===== config.mk =====
export PLATFORM = ihp-sg13g2
export DESIGN_NAME = ddr3_cmd_sched
export DESIGN_NICKNAME = d
export VERILOG_FILES = /design/src/rtl/ddr3_cmd_sched.sv
export SDC_FILE = /design/constraint.sdc
export NUM_CORES = 1
export LEC_CHECK = 0
export ABC_CLOCK_PERIOD_IN_PS = 1650
export BUFFER_PORTS_ARGS = -buffer_cell sg13g2_buf_2
export CAP_MARGIN = 15
export CORE_AREA = 20 20 132 135
export CTS_CLUSTER_SIZE = 8
export DETAILED_ROUTE_END_ITERATION = 8
export DIE_AREA = 0 0 152 155
export PLACE_DENSITY = 0.92
export SYNTH_ARGS = -nofsm -noshare
export SYNTH_HDL_FRONTEND = slang
export SYNTH_SLANG_ARGS = --single-unit

===== constraint.sdc =====
create_clock -name cpu_clk -period 1.65 [get_ports cpu_clk]
set_input_delay 0.2475 -clock cpu_clk [delete_from_list [all_inputs] [get_ports cpu_clk]]
set_output_delay 0.2475 -clock cpu_clk [all_outputs]
set_load 0.1 [all_outputs]

===== src/rtl/ddr3_cmd_sched.sv =====
// Closed-page DDR3 command scheduler: arbitrates a read and a write port, issues ACT then
// RD/WR with auto-precharge, and inserts periodic PRE-all + REF sequences.
module ddr3_cmd_sched #(
  parameter int unsigned T_RCD  = 5,
  parameter int unsigned T_RW   = 12,
  parameter int unsigned T_RP   = 5,
  parameter int unsigned T_RFC  = 44,
  parameter int unsigned T_REFI = 780
) (
  input  logic        cpu_clk,
  input  logic        RESET_N,
  input  logic        rd_req,
  input  logic [27:0] rd_addr,
  output logic        rd_gnt,
  output logic        rd_done,
  input  logic        wr_req,
  input  logic [27:0] wr_addr,
  output logic        wr_gnt,
  output logic        wr_done,
  output logic        CS_N,
  output logic        RAS_N,
  output logic        CAS_N,
  output logic        WE_N,
  output logic [2:0]  BA,
  output logic [14:0] ADDR,
  output logic        busy,
  output logic        ref_miss
);

  localparam int unsigned WaitW = 16;
  localparam int unsigned RefW  = $clog2(T_REFI);

  localparam logic [3:0] CmdNop = 4'b0111;
  localparam logic [3:0] CmdAct = 4'b0011;
  localparam logic [3:0] CmdRd  = 4'b0101;
  localparam logic [3:0] CmdWr  = 4'b0100;
  localparam logic [3:0] CmdPre = 4'b0010;
  localparam logic [3:0] CmdRef = 4'b0001;

  typedef enum logic [3:0] {
    StIdle, StAct, StTrcdWait, StRw, StTrwWait, StPreAll, StTrpWait, StRef, StTrfcWait
  } state_e;

  state_e             state_q, state_d;
  logic [WaitW-1:0]   wait_q, wait_d;
  logic [RefW-1:0]    ref_cnt_q, ref_cnt_d;
  logic               ref_pending_q, ref_pending_d;
  logic               ref_miss_q, ref_miss_d;
  logic               last_wr_q, last_wr_d;
  logic [27:0]        acc_addr_q, acc_addr_d;
  logic               acc_wr_q, acc_wr_d;
  logic               ref_wrap;

  logic [3:0]  cmd_q, cmd_d;
  logic [2:0]  ba_q, ba_d;
  logic [14:0] addr_q, addr_d;
  logic        rd_gnt_q, rd_gnt_d, wr_gnt_q, wr_gnt_d;
  logic        rd_done_q, rd_done_d, wr_done_q, wr_done_d;
  logic        busy_q, busy_d;

  // State register, including all registered outputs.
  always_ff @(posedge cpu_clk or negedge RESET_N) begin
    if (!RESET_N) begin
      state_q       <= StIdle;
      wait_q        <= '0;
      ref_cnt_q     <= '0;
      ref_pending_q <= 1'b0;
      ref_miss_q    <= 1'b0;
      last_wr_q     <= 1'b1;
      acc_addr_q    <= '0;
      acc_wr_q      <= 1'b0;
      cmd_q         <= CmdNop;
      ba_q          <= '0;
      addr_q        <= '0;
      rd_gnt_q      <= 1'b0;
      wr_gnt_q      <= 1'b0;
      rd_done_q     <= 1'b0;
      wr_done_q     <= 1'b0;
      busy_q        <= 1'b0;
    end else begin
      state_q       <= state_d;
      wait_q        <= wait_d;
      ref_cnt_q     <= ref_cnt_d;
      ref_pending_q <= ref_pending_d;
      ref_miss_q    <= ref_miss_d;
      last_wr_q     <= last_wr_d;
      acc_addr_q    <= acc_addr_d;
      acc_wr_q      <= acc_wr_d;
      cmd_q         <= cmd_d;
      ba_q          <= ba_d;
      addr_q        <= addr_d;
      rd_gnt_q      <= rd_gnt_d;
      wr_gnt_q      <= wr_gnt_d;
      rd_done_q     <= rd_done_d;
      wr_done_q     <= wr_done_d;
      busy_q        <= busy_d;
    end
  end

  // Next-state logic. Wait counters load N-2 so each wait state lasts N-1 cycles.
  always_comb begin
    state_d    = state_q;
    wait_d     = wait_q;
    acc_addr_d = acc_addr_q;
    acc_wr_d   = acc_wr_q;
    last_wr_d  = last_wr_q;
    unique case (state_q)
      StIdle: begin
        if (ref_pending_q) begin
          state_d = StPreAll;
        end else if (rd_req && (!wr_req || last_wr_q)) begin
          state_d    = StAct;
          acc_addr_d = rd_addr;
          acc_wr_d   = 1'b0;
          last_wr_d  = 1'b0;
        end else if (wr_req) begin
          state_d    = StAct;
          acc_addr_d = wr_addr;
          acc_wr_d   = 1'b1;
          last_wr_d  = 1'b1;
        end
      end
      StAct: begin
        state_d = StTrcdWait;
        wait_d  = WaitW'(T_RCD - 2);
      end
      StTrcdWait: begin
        if (wait_q == '0) state_d = StRw;
        else              wait_d  = wait_q - 1'b1;
      end
      StRw: begin
        state_d = StTrwWait;
        wait_d  = WaitW'(T_RW - 2);
      end
      StTrwWait: begin
        if (wait_q == '0) state_d = StIdle;
        else              wait_d  = wait_q - 1'b1;
      end
      StPreAll: begin
        state_d = StTrpWait;
        wait_d  = WaitW'(T_RP - 2);
      end
      StTrpWait: begin
        if (wait_q == '0) state_d = StRef;
        else              wait_d  = wait_q - 1'b1;
      end
      StRef: begin
        state_d = StTrfcWait;
        wait_d  = WaitW'(T_RFC - 2);
      end
      StTrfcWait: begin
        if (wait_q == '0) state_d = StIdle;
        else              wait_d  = wait_q - 1'b1;
      end
      default: state_d = StIdle;
    endcase
  end

  // Refresh timer; a wrap that finds a refresh still pending is an overrun.
  always_comb begin
    ref_wrap  = (ref_cnt_q == RefW'(T_REFI - 1));
    ref_cnt_d = ref_wrap ? '0 : ref_cnt_q + 1'b1;
    ref_pending_d = ref_pending_q;
    if (ref_wrap)              ref_pending_d = 1'b1;
    else if (state_d == StRef) ref_pending_d = 1'b0;
    ref_miss_d = ref_miss_q | (ref_wrap & ref_pending_q);
  end

  // Outputs are decoded from the next state so the registers line up with state_q.
  always_comb begin
    cmd_d     = CmdNop;
    ba_d      = '0;
    addr_d    = '0;
    rd_gnt_d  = 1'b0;
    wr_gnt_d  = 1'b0;
    rd_done_d = 1'b0;
    wr_done_d = 1'b0;
    busy_d    = (state_d != StIdle);
    unique case (state_d)
      StAct: begin
        cmd_d    = CmdAct;
        ba_d     = acc_addr_d[27:25];
        addr_d   = acc_addr_d[24:10];
        rd_gnt_d = !acc_wr_d;
        wr_gnt_d = acc_wr_d;
      end
      StRw: begin
        cmd_d  = acc_wr_d ? CmdWr : CmdRd;
        ba_d   = acc_addr_d[27:25];
        addr_d = {4'b0000, 1'b1, acc_addr_d[9:0]};
      end
      StTrwWait: begin
        rd_done_d = (wait_d == '0) && !acc_wr_d;
        wr_done_d = (wait_d == '0) && acc_wr_d;
      end
      StPreAll: begin
        cmd_d  = CmdPre;
        addr_d = 15'h0400;
      end
      StRef: cmd_d = CmdRef;
      default: ;
    endcase
  end

  assign {CS_N, RAS_N, CAS_N, WE_N} = cmd_q;
  assign BA       = ba_q;
  assign ADDR     = addr_q;
  assign rd_gnt   = rd_gnt_q;
  assign wr_gnt   = wr_gnt_q;
  assign rd_done  = rd_done_q;
  assign wr_done  = wr_done_q;
  assign busy     = busy_q;
  assign ref_miss = ref_miss_q;

endmodule


==> metrics.cfg, run 1 <==
[floorplan]
coreArea_mm2 = 0.01226
fp.dieW_um = 152
taps = 0
dieArea_mm2 = 0.02356
ios = 88
initial_core_util = 0.5408
rows = 29
fp.dieH_um = 155

[timing]
hold_viol_final = 0
fin_crit_ns = 1.554
worst_pin_slew_ns = 0.3327
finalSetupTns_ns = 0
setup_ws_ns = 0.09636
finalClockSkew_ns = 0.007395
fin_hold_ws_ns = 0.07820
drv_fanout = 1
setup-violations-final = 0
slew-limit-headroom = 0.8673
fmax_mhz = 643.6
maxSlewViolCount = 0
fin_crit_sh = 0.9416

[synth]
yosys.cell_types.count = 33
avgSynthCellArea_um2 = 16.49
ys_ff_latch = 73
synthCells = 402
synth_area_mm2 = 0.006630
syn-num-nets = 462
synth_area_leaders = dfrbpq_1, o21ai_1, nor2_1
synth-main-ff-cell = dfrbpq_1
synth.most_common_cell = dfrbpq_1
synth.top_cells.by_count = dfrbpq_1, o21ai_1, nor2_1
netlist.area_leader.share = 0.5395
yosysTopAreaCell = dfrbpq_1
yosys_warnings = 1
ys_seq_area_frac = 0.5395

[pwr]
p_leak_nw = 322.0
p_int_mw = 4.834
cellPowerDensity_mw_per_mm2 = 952.9
seqPwrFrac = 0.456
vdd_ir_drop_max_v = 0.01396
pwr-share-comb = 0.383
pwr-share-clk = 0.161
switching_share = 0.3645
p_sw_mw = 2.773

[critical_path]
r2r_slack_ns = 0.1
timing.rr.end = wr_done
cp-start-kind = flip-flop
worstSetupPathType = reg2reg
cp.arrival_ns = 1.75
reg2reg_from = state_q[0]
critical_path_peak_fanout = 8
worst-r2r-cell-count = 6
end_kind = flip-flop
required_ns = 1.84

[cts]
cts_tree = built
clk_pin_slew_ns = 0.03
ctsHoldBuffers = 0
cts_sinks = 73
cts_htree_levels = 4
cts_root_buffer = buf_4
clk_latency_ns = 0.34
numCtsBuffers = 17
clk_path_buf_depth = 2

[drt]
routed-wl-metal3_um = 5590
wl_metal2_um = 8017
ant_nets = 0
via_per_inst = 6.618
num_vias = 3547
wirelength_um = 14900
drt-pass1-iter-count = 5
drtIter0Drc = 277
wl_per_cell_um = 27.80
drc = 0
wl_metal4_um = 1296

[layout]
num_antenna_cells = 0
layoutNonFillerInstCount = 536
nNetsFinal = 591
synthToLayoutAreaGrowth_pct = 20.42
drive_above_1_share = 0.2127
stdcell_area_mm2 = 0.007983

[place]
dp.cells = 511
hpwl_um = 11760
io_buffer_count = 86
dp_slack_ns = 0.1028
gp_congestion = 0.5634
postPlaceCellArea_mm2 = 0.007528

[global_route]
overflow = 0
antenna_found_initial = 0
track_usage = 0.08787
grt_pass1_vias = 3441
grt_pass1_wl_um = 23350
grt_max_degree = 17

[worst_hold_path]
hold_end = acc_addr_q[9]
hold_class = in2reg
hp-start = rd_addr[9]
hold_depth = 3

[run_status]
status = finished with violations
violations = fanout limit

[flow_run]
drv_cap = 0

worst max-delay path: stages (launching register included):
cell and delay (ns):
dfrbpq_1 0.25, nor3_2 0.22, xnor2_1 0.21, o21ai_1 0.18, nand4_1 0.19, or4_1 0.23
nor4_1 0.13
power by group through the flow:
| stage | combinational (mW) | sequential (mW) | clock (mW) |
|---|---|---|---|
| after floorplan | 1.45 | 4.16 | 0 |
| after global placement | 2.76 | 3.46 | 0 |
| after detailed placement | 2.84 | 3.49 | 0 |
| after CTS | 2.87 | 3.46 | 1.25 |
| after global routing | 3.15 | 3.51 | 1.32 |
| final | 2.91 | 3.47 | 1.23 |
how the worst max path moves through the flow:
stage,start,endpoint,slack [ns]
after floorplan,state_q[2],rd_done,0.27
after global placement,state_q[2],rd_done,0.18
after detailed placement,state_q[0],acc_addr_q[1],0.10
after CTS,wait_q[11],ADDR[2],0.08
after global routing,state_q[2],wr_done,-0.01
final,state_q[0],wr_done,0.1
timing repair:
action | CTS | global route
gates resized for setup | 0 | 3
setup buffers | 0 | 1
endpoints found under the hold margin | 0 | 0
setup endpoints to repair | 0 | 20
stage by stage:
step	power, mW	utilization
floorplan	5.617	-
global placement	6.216	0.6140
detailed placement	6.330	0.6140
CTS	7.577	0.6491
global route	7.984	0.6512
finish	7.608	0.6512
routing by layer:
metal | global-route usage | up-vias | share of wire
Metal5 | 0 | - | 0
Metal4 | 0.007115 | 0 | 0.087
Metal3 | 0.1168 | 194 | 0.38
Metal2 | 0.2458 | 1631 | 0.54
Metal1 | - | 1722 | -
logic make-up after synthesis:
group | count (synthesis) | synth area share
flops | 73 | 0.5395
xor+xnor | 14 | 0.03065
other cells | 1 | 0.001095
simple gates | 158 | 0.2151
buf+inv | 44 | 0.05036
compound gates | 112 | 0.1633
area by class of cell:
type	count	area (um^2)
fill	575	4277
sequential	73	3576
multi-input combinational	284	2727
timing repair buffer	132	1123
clock buffer	17	391.9
inverter	22	119.8
clock inverter	7	38.10
tie	1	7.258
flip-flops by register name (all words and copies together) (netlist names), 3 cells and up:
name and cells:
BA 3, acc_addr_q 13, state_q 4, wait_q 16
ADDR 15, ref_cnt_q 10, cmd_q 3
cell usage in the layout, fill, tap and decap left out, types with 16 or more instances in the layout:
master,Yosys,final
inv_1,22,29
a22oi_1,18,18
nand2_1,35,34
buf_2,4,91
nand2b_1,16,16
nor2_1,36,36
buf_8,2,16
buf_1,14,41
dfrbpq_1,73,73
a21oi_1,23,23
o21ai_1,62,62
Power figures use the tool's default switching activity.
==> inputs of run 2 (changes only) <==
--- a/config.mk
+++ b/config.mk
@@ -9,10 +9,13 @@
 export BUFFER_PORTS_ARGS = -buffer_cell sg13g2_buf_2
 export CAP_MARGIN = 15
 export CORE_AREA = 20 20 132 135
+export CTS_CLUSTER_DIAMETER = 60
 export CTS_CLUSTER_SIZE = 8
 export DETAILED_ROUTE_END_ITERATION = 8
 export DIE_AREA = 0 0 152 155
+export HOLD_SLACK_MARGIN = 0.12
 export PLACE_DENSITY = 0.92
+export SKIP_LAST_GASP = 1
 export SYNTH_ARGS = -nofsm -noshare
 export SYNTH_HDL_FRONTEND = slang
 export SYNTH_SLANG_ARGS = --single-unit
==> run 2 against run 1 <==
Effect of this change:
- the run still ends with fanout limit unresolved
- via count increased by 9.4%
- final cell count grew 5.6%
- critical path type unchanged
- hold slack improved by 0.074 ns
- highest routed layer is now Metal5
- first-iteration DRC count rose by 37%
- combinational power increased by 4%
- core utilization rose by 3.5 points
==> metrics.cfg, run 2 (same netlist as run 1, synthesis figures left out) <==
[run_status]
status = finished with violations  ; unchanged
violations = fanout limit  ; unchanged

[cts]
clk_path_buf_depth = 2  ; unchanged
cts_root_buffer = buf_4  ; unchanged
cts_tree = built  ; unchanged
numCtsBuffers = 17  ; unchanged
cts_htree_levels = 4  ; unchanged
clk_latency_ns = 0.34  ; about the same
clk_pin_slew_ns = 0.04  ; was 0.03 ns
cts_sinks = 73  ; unchanged

[place]
dp.cells = 511  ; unchanged
postPlaceCellArea_mm2 = 0.007528  ; unchanged
gp_congestion = 0.5634  ; unchanged
io_buffer_count = 86  ; unchanged
hpwl_um = 11760  ; unchanged
dp_slack_ns = 0.1028  ; unchanged

[layout]
synthToLayoutAreaGrowth_pct = 26.87  ; was 20.42%
largest_register_ffs = 16  ; unchanged
drive_above_1_share = 0.2032  ; was 0.2127
num_antenna_cells = 0  ; unchanged
stdcell_area_mm2 = 0.008412  ; was 0.007983 mm^2
largest_register = wait_q  ; unchanged
fillerInstances = 515  ; was 575
layout_common_cells = buf_2, dfrbpq_1, o21ai_1, buf_1, nor2_1  ; unchanged
post-route-util = 0.6861  ; was 0.6512
final_common_cell = buf_2  ; unchanged
nNetsFinal = 621  ; was 591
layoutNonFillerInstCount = 566  ; was 536

[timing]
finalSetupTns_ns = 0  ; unchanged
hold_viol_final = 0  ; unchanged
setup-violations-final = 0  ; unchanged
slew-limit-headroom = 0.8655  ; was 0.8673
fin_crit_sh = 0.9565  ; was 0.9416
worst_pin_slew_ns = 0.3373  ; was 0.3327 ns
fin_crit_ns = 1.578  ; was 1.554 ns
fmax_mhz = 633.6  ; was 643.6 MHz
fin_hold_ws_ns = 0.1519  ; was 0.07820 ns
setup_ws_ns = 0.07182  ; was 0.09636 ns
finalClockSkew_ns = 0.01277  ; was 0.007395 ns
maxSlewViolCount = 0  ; unchanged
drv_fanout = 1  ; unchanged

[worst_hold_path]
hold_class = in2async  ; was in2reg

[pwr]
finalPower_mw = 7.806  ; was 7.608 mW
cellPowerDensity_mw_per_mm2 = 928.0  ; was 952.9 mW/mm^2
vdd_ir_drop_max_v = 0.01399  ; was 0.01396 V
p_leak_nw = 310.7  ; was 322.0 nW

[global_route]
grt_pass1_wl_um = 25850  ; was 23350 um
grt_max_degree = 17  ; unchanged
grt_pass1_vias = 3580  ; was 3441
antenna_found_initial = 0  ; unchanged
track_usage = 0.1000  ; was 0.08787
overflow = 0  ; unchanged

[drt]
wirelength_um = 17570  ; was 14900 um
num_vias = 3879  ; was 3547
drtIter0Drc = 379  ; was 277
via_per_inst = 6.853  ; was 6.618
drc = 0  ; unchanged
wl_per_cell_um = 31.04  ; was 27.80 um
drt-pass1-iter-count = 5  ; unchanged
ant_nets = 0  ; unchanged

[floorplan]
fp.dieH_um = 155  ; unchanged
dieArea_mm2 = 0.02356  ; unchanged
coreArea_mm2 = 0.01226  ; unchanged
fp.dieW_um = 152  ; unchanged
initial_core_util = 0.5408  ; unchanged
rows = 29  ; unchanged
taps = 0  ; unchanged
ios = 88  ; unchanged

[critical_path]
end_kind = flip-flop  ; unchanged
critical_path_peak_fanout = 7  ; was 8
worstSetupPathType = reg2reg  ; unchanged
cp.arrival_ns = 1.78  ; was 1.75 ns
cp-start-kind = flip-flop  ; unchanged
required_ns = 1.85  ; was 1.84 ns

[flow_run]
drv_cap = 0  ; unchanged

## run 2: report_power, final
group / switching, mW / internal, mW
Combinational: 2.13 / 0.907
Clock: 0.523 / 0.744
Sequential: 0.264 / 3.23
## run 2: per-layer routing
layer	GRT usage	vias up	routed length, um
Metal3	0.1193	296	5792
Metal4	0.01838	6	2359
Metal5	0	-	28
Metal1	-	1780	-
Metal2	0.2879	1797	9389
## run 2: cell type report
| type | instances | area, um^2 | share of cell area |
|---|---|---|---|
| tie | 1 | 7.258 | 0.0008628 |
| inverter | 22 | 119.8 | 0.01424 |
| sequential | 73 | 3576 | 0.4252 |
| clock buffer | 17 | 391.9 | 0.04659 |
| timing repair buffer | 162 | 1551 | 0.1844 |
| clock inverter | 7 | 38.10 | 0.004530 |
| multi-input combinational | 284 | 2727 | 0.3242 |
## run 2: what timing repair did
item                       CTS  global route
resized for setup            0             3
setup endpoints to repair    0            24
hold buffers                21             2
setup buffers                0             8
hold endpoints to repair    18             2
## run 2: worst paths after layout
check / cells after the start / to / startpoint / slack (ns)
max: 7 / ADDR[4] / state_q[2] / 0.07
min: 1 / acc_addr_q[2] / RESET_N / 0.15
max reg2reg: 7 / ADDR[4] / state_q[2] / 0.07
min reg2reg: 1 / ref_cnt_q[6] / ref_cnt_q[6] / 0.30
max in group asynchronous: 3 / ADDR[9] / RESET_N / 0.93
min in group cpu_clk: 3 / ADDR[2] / rd_addr[12] / 0.15
## run 2: worst max-delay path, cell delays in order (launching register included)
cell	delay (ns)
dfrbpq_1	0.25
or4_1	0.29
or2_1	0.18
nor2b_1	0.10
nor2b_2	0.21
buf_1	0.21
a22oi_1	0.12
o21ai_1	0.07
==> inputs of run 3 (changes only) <==
--- a/config.mk
+++ b/config.mk
@@ -5,8 +5,8 @@
 export SDC_FILE = /design/constraint.sdc
 export NUM_CORES = 1
 export LEC_CHECK = 0
-export ABC_CLOCK_PERIOD_IN_PS = 1650
-export BUFFER_PORTS_ARGS = -buffer_cell sg13g2_buf_2
+export ABC_CLOCK_PERIOD_IN_PS = 1800
+export BUFFER_PORTS_ARGS = -buffer_cell sg13g2_buf_1
 export CAP_MARGIN = 15
 export CORE_AREA = 20 20 132 135
 export CTS_CLUSTER_DIAMETER = 60
==> constraint.sdc (replaced) <==
create_clock -name cpu_clk -period 1.8 [get_ports cpu_clk]
set_input_delay 0.27 -clock cpu_clk [delete_from_list [all_inputs] [get_ports cpu_clk]]
set_output_delay 0.27 -clock cpu_clk [all_outputs]
set_load 0.1 [all_outputs]
==> run 3 against run 2 <==
Effect of this change:
- the flow still finishes with violations (fanout limit)
- clock skew fell by 0.0059 ns
- critical endpoint is now rd_done
- wire length fell by 11%
- clock power shrank 11%
- flip-flop and latch count stayed put
- critical path depth is the same
- largest cell class unchanged
==> metrics.cfg, run 3 (same netlist as run 1, synthesis figures left out) <==
[run_status]
status = finished with violations  ; unchanged
violations = fanout limit  ; unchanged

[cts]
cts_tree = built  ; unchanged
numCtsBuffers = 17  ; unchanged
cts_sinks = 73  ; unchanged
cts_htree_levels = 4  ; unchanged
clk_path_buf_depth = 2  ; unchanged
cts_repair_resize_count = 0  ; unchanged
clk_latency_ns = 0.34  ; about the same
cts_root_buffer = buf_4  ; unchanged
clk_pin_slew_ns = 0.03  ; was 0.04 ns

[floorplan]
dieArea_mm2 = 0.02356  ; unchanged
rows = 29  ; unchanged
coreArea_mm2 = 0.01226  ; unchanged
taps = 0  ; unchanged
fp.dieH_um = 155  ; unchanged
ios = 88  ; unchanged
initial_core_util = 0.5408  ; unchanged
fp.dieW_um = 152  ; unchanged

[place]
hpwl_um = 11530  ; was 11760 um
io_buffer_count = 86  ; unchanged
gp_congestion = 0.5610  ; was 0.5634
dp_slack_ns = 0.1124  ; was 0.1028 ns

[global_route]
grt_pass1_wl_um = 23330  ; was 25850 um
grt_max_degree = 17  ; unchanged
overflow = 0  ; unchanged
grt_pass1_vias = 3377  ; was 3580
track_usage = 0.08783  ; was 0.1000
antenna_found_initial = 0  ; unchanged

[pwr]
vdd_ir_drop_max_v = 0.01069  ; was 0.01399 V
p_leak_nw = 320.7  ; was 310.7 nW
cellPowerDensity_mw_per_mm2 = 869.6  ; was 928.0 mW/mm^2

[layout]
final_common_cell = buf_1  ; was buf_2
layout_common_cells = buf_1, dfrbpq_1, o21ai_1, nor2_1, nand2_1  ; was buf_2, dfrbpq_1, o21ai_1, buf_1, nor2_1
multi_input_area_mm2 = 0.002713  ; was 0.002727 mm^2
largest_register = wait_q  ; unchanged
fillerInstances = 577  ; was 515
drive_above_1_share = 0.04936  ; was 0.2032
largest_register_ffs = 16  ; unchanged
num_antenna_cells = 0  ; unchanged
seqCellArea_mm2 = 0.003576  ; unchanged
nNetsFinal = 602  ; was 621
synthToLayoutAreaGrowth_pct = 20.80  ; was 26.87%

[timing]
fmax_mhz = 580.7  ; was 633.6 MHz
slew-limit-headroom = 0.8179  ; was 0.8655
maxSlewViolCount = 0  ; unchanged
drv_fanout = 1  ; unchanged
fin_crit_sh = 0.9567  ; was 0.9565
setup-violations-final = 0  ; unchanged
finalSetupTns_ns = 0  ; unchanged
fin_hold_ws_ns = 0.1379  ; was 0.1519 ns
worst_pin_slew_ns = 0.4566  ; was 0.3373 ns
setup_ws_ns = 0.07794  ; was 0.07182 ns
fin_crit_ns = 1.722  ; was 1.578 ns
finalClockSkew_ns = 0.006883  ; was 0.01277 ns
hold_viol_final = 0  ; unchanged
grt_setup_unrepaired = false

[drt]
wirelength_um = 15680  ; was 17570 um
num_vias = 3645  ; was 3879
drc = 0  ; unchanged
wl_per_cell_um = 28.67  ; was 31.04 um
ant_nets = 0  ; unchanged
drtIter0Drc = 277  ; was 379
via_per_inst = 6.664  ; was 6.853
drt-pass1-iter-count = 5  ; unchanged

[critical_path]
end_kind = flip-flop  ; unchanged
cp.arrival_ns = 1.90  ; was 1.78 ns
reg2reg_from = state_q[2]  ; unchanged
critical_path_peak_fanout = 8  ; was 7
required_ns = 1.98  ; was 1.85 ns
worst-r2r-cell-count = 7  ; unchanged
timing.rr.end = rd_done  ; was ADDR[4]
crit_path_start = state_q[2]  ; unchanged
cp-start-kind = flip-flop  ; unchanged
worstSetupPathType = reg2reg  ; unchanged
r2r_slack_ns = 0.08  ; was 0.07 ns
timing.critical_path.to = rd_done  ; was ADDR[4]

[worst_hold_path]
hold_depth = 3
hold_class = in2reg  ; was in2async

[flow_run]
drv_cap = 0  ; unchanged

-- run 3: routing by layer --
layer,wire [um],track usage,up-vias
Metal5,44,0,-
Metal1,-,-,1743
Metal2,8429,0.2451,1666
Metal3,5661,0.1145,229
Metal4,1546,0.01087,7
-- run 3: power by group --
group	switching [mW]	internal [mW]
sequential	0.200	2.96
combinational	1.94	0.729
clock	0.444	0.681
-- run 3: timing repair --
action,4_1_cts,5_1_grt
endpoints found under the hold margin,10,2
hold buffers,10,2
setup endpoints to repair,0,8
setup buffers,0,3
-- run 3: per-stage QoR --
stage | util | power [mW] | area, um^2 | instances
detailed placement | 0.5997 | 5.727 | 7352 | 508
global route | 0.6532 | 7.260 | 8009 | 547
global placement | 0.5997 | 5.613 | 7352 | 508
finish | 0.6532 | 6.964 | 8009 | 547
floorplan | - | 5.149 | 6630 | 402
CTS | 0.6481 | 6.886 | 7945 | 542
-- run 3: worst max-delay path: stages (launching register included) --
cell and delay (ns):
dfrbpq_1 0.24, buf_1 0.13, o21ai_1 0.23, nand3_1 0.22, nor3_1 0.21, o21ai_1 0.13
or4_1 0.24, nor4_1 0.16
-- run 3: final cells by class --
class,count,area share
clock buffer,17,0.04894
clock inverter,7,0.004758
inverter,22,0.01495
multi-input combinational,284,0.3387
sequential,73,0.4465
tie,1,0.0009062
timing repair buffer,143,0.1452
-- run 3: worst min path at each step --
stage	from	end	slack, ns
finish	rd_addr[5]	acc_addr_q[5]	0.14
global route	rd_addr[15]	ADDR[5]	0.13
global placement	ref_miss	ref_miss	0.27
detailed placement	ref_miss	ref_miss	0.28
CTS	rd_addr[9]	acc_addr_q[9]	0.12
floorplan	ref_cnt_q[6]	ref_cnt_q[6]	0.27
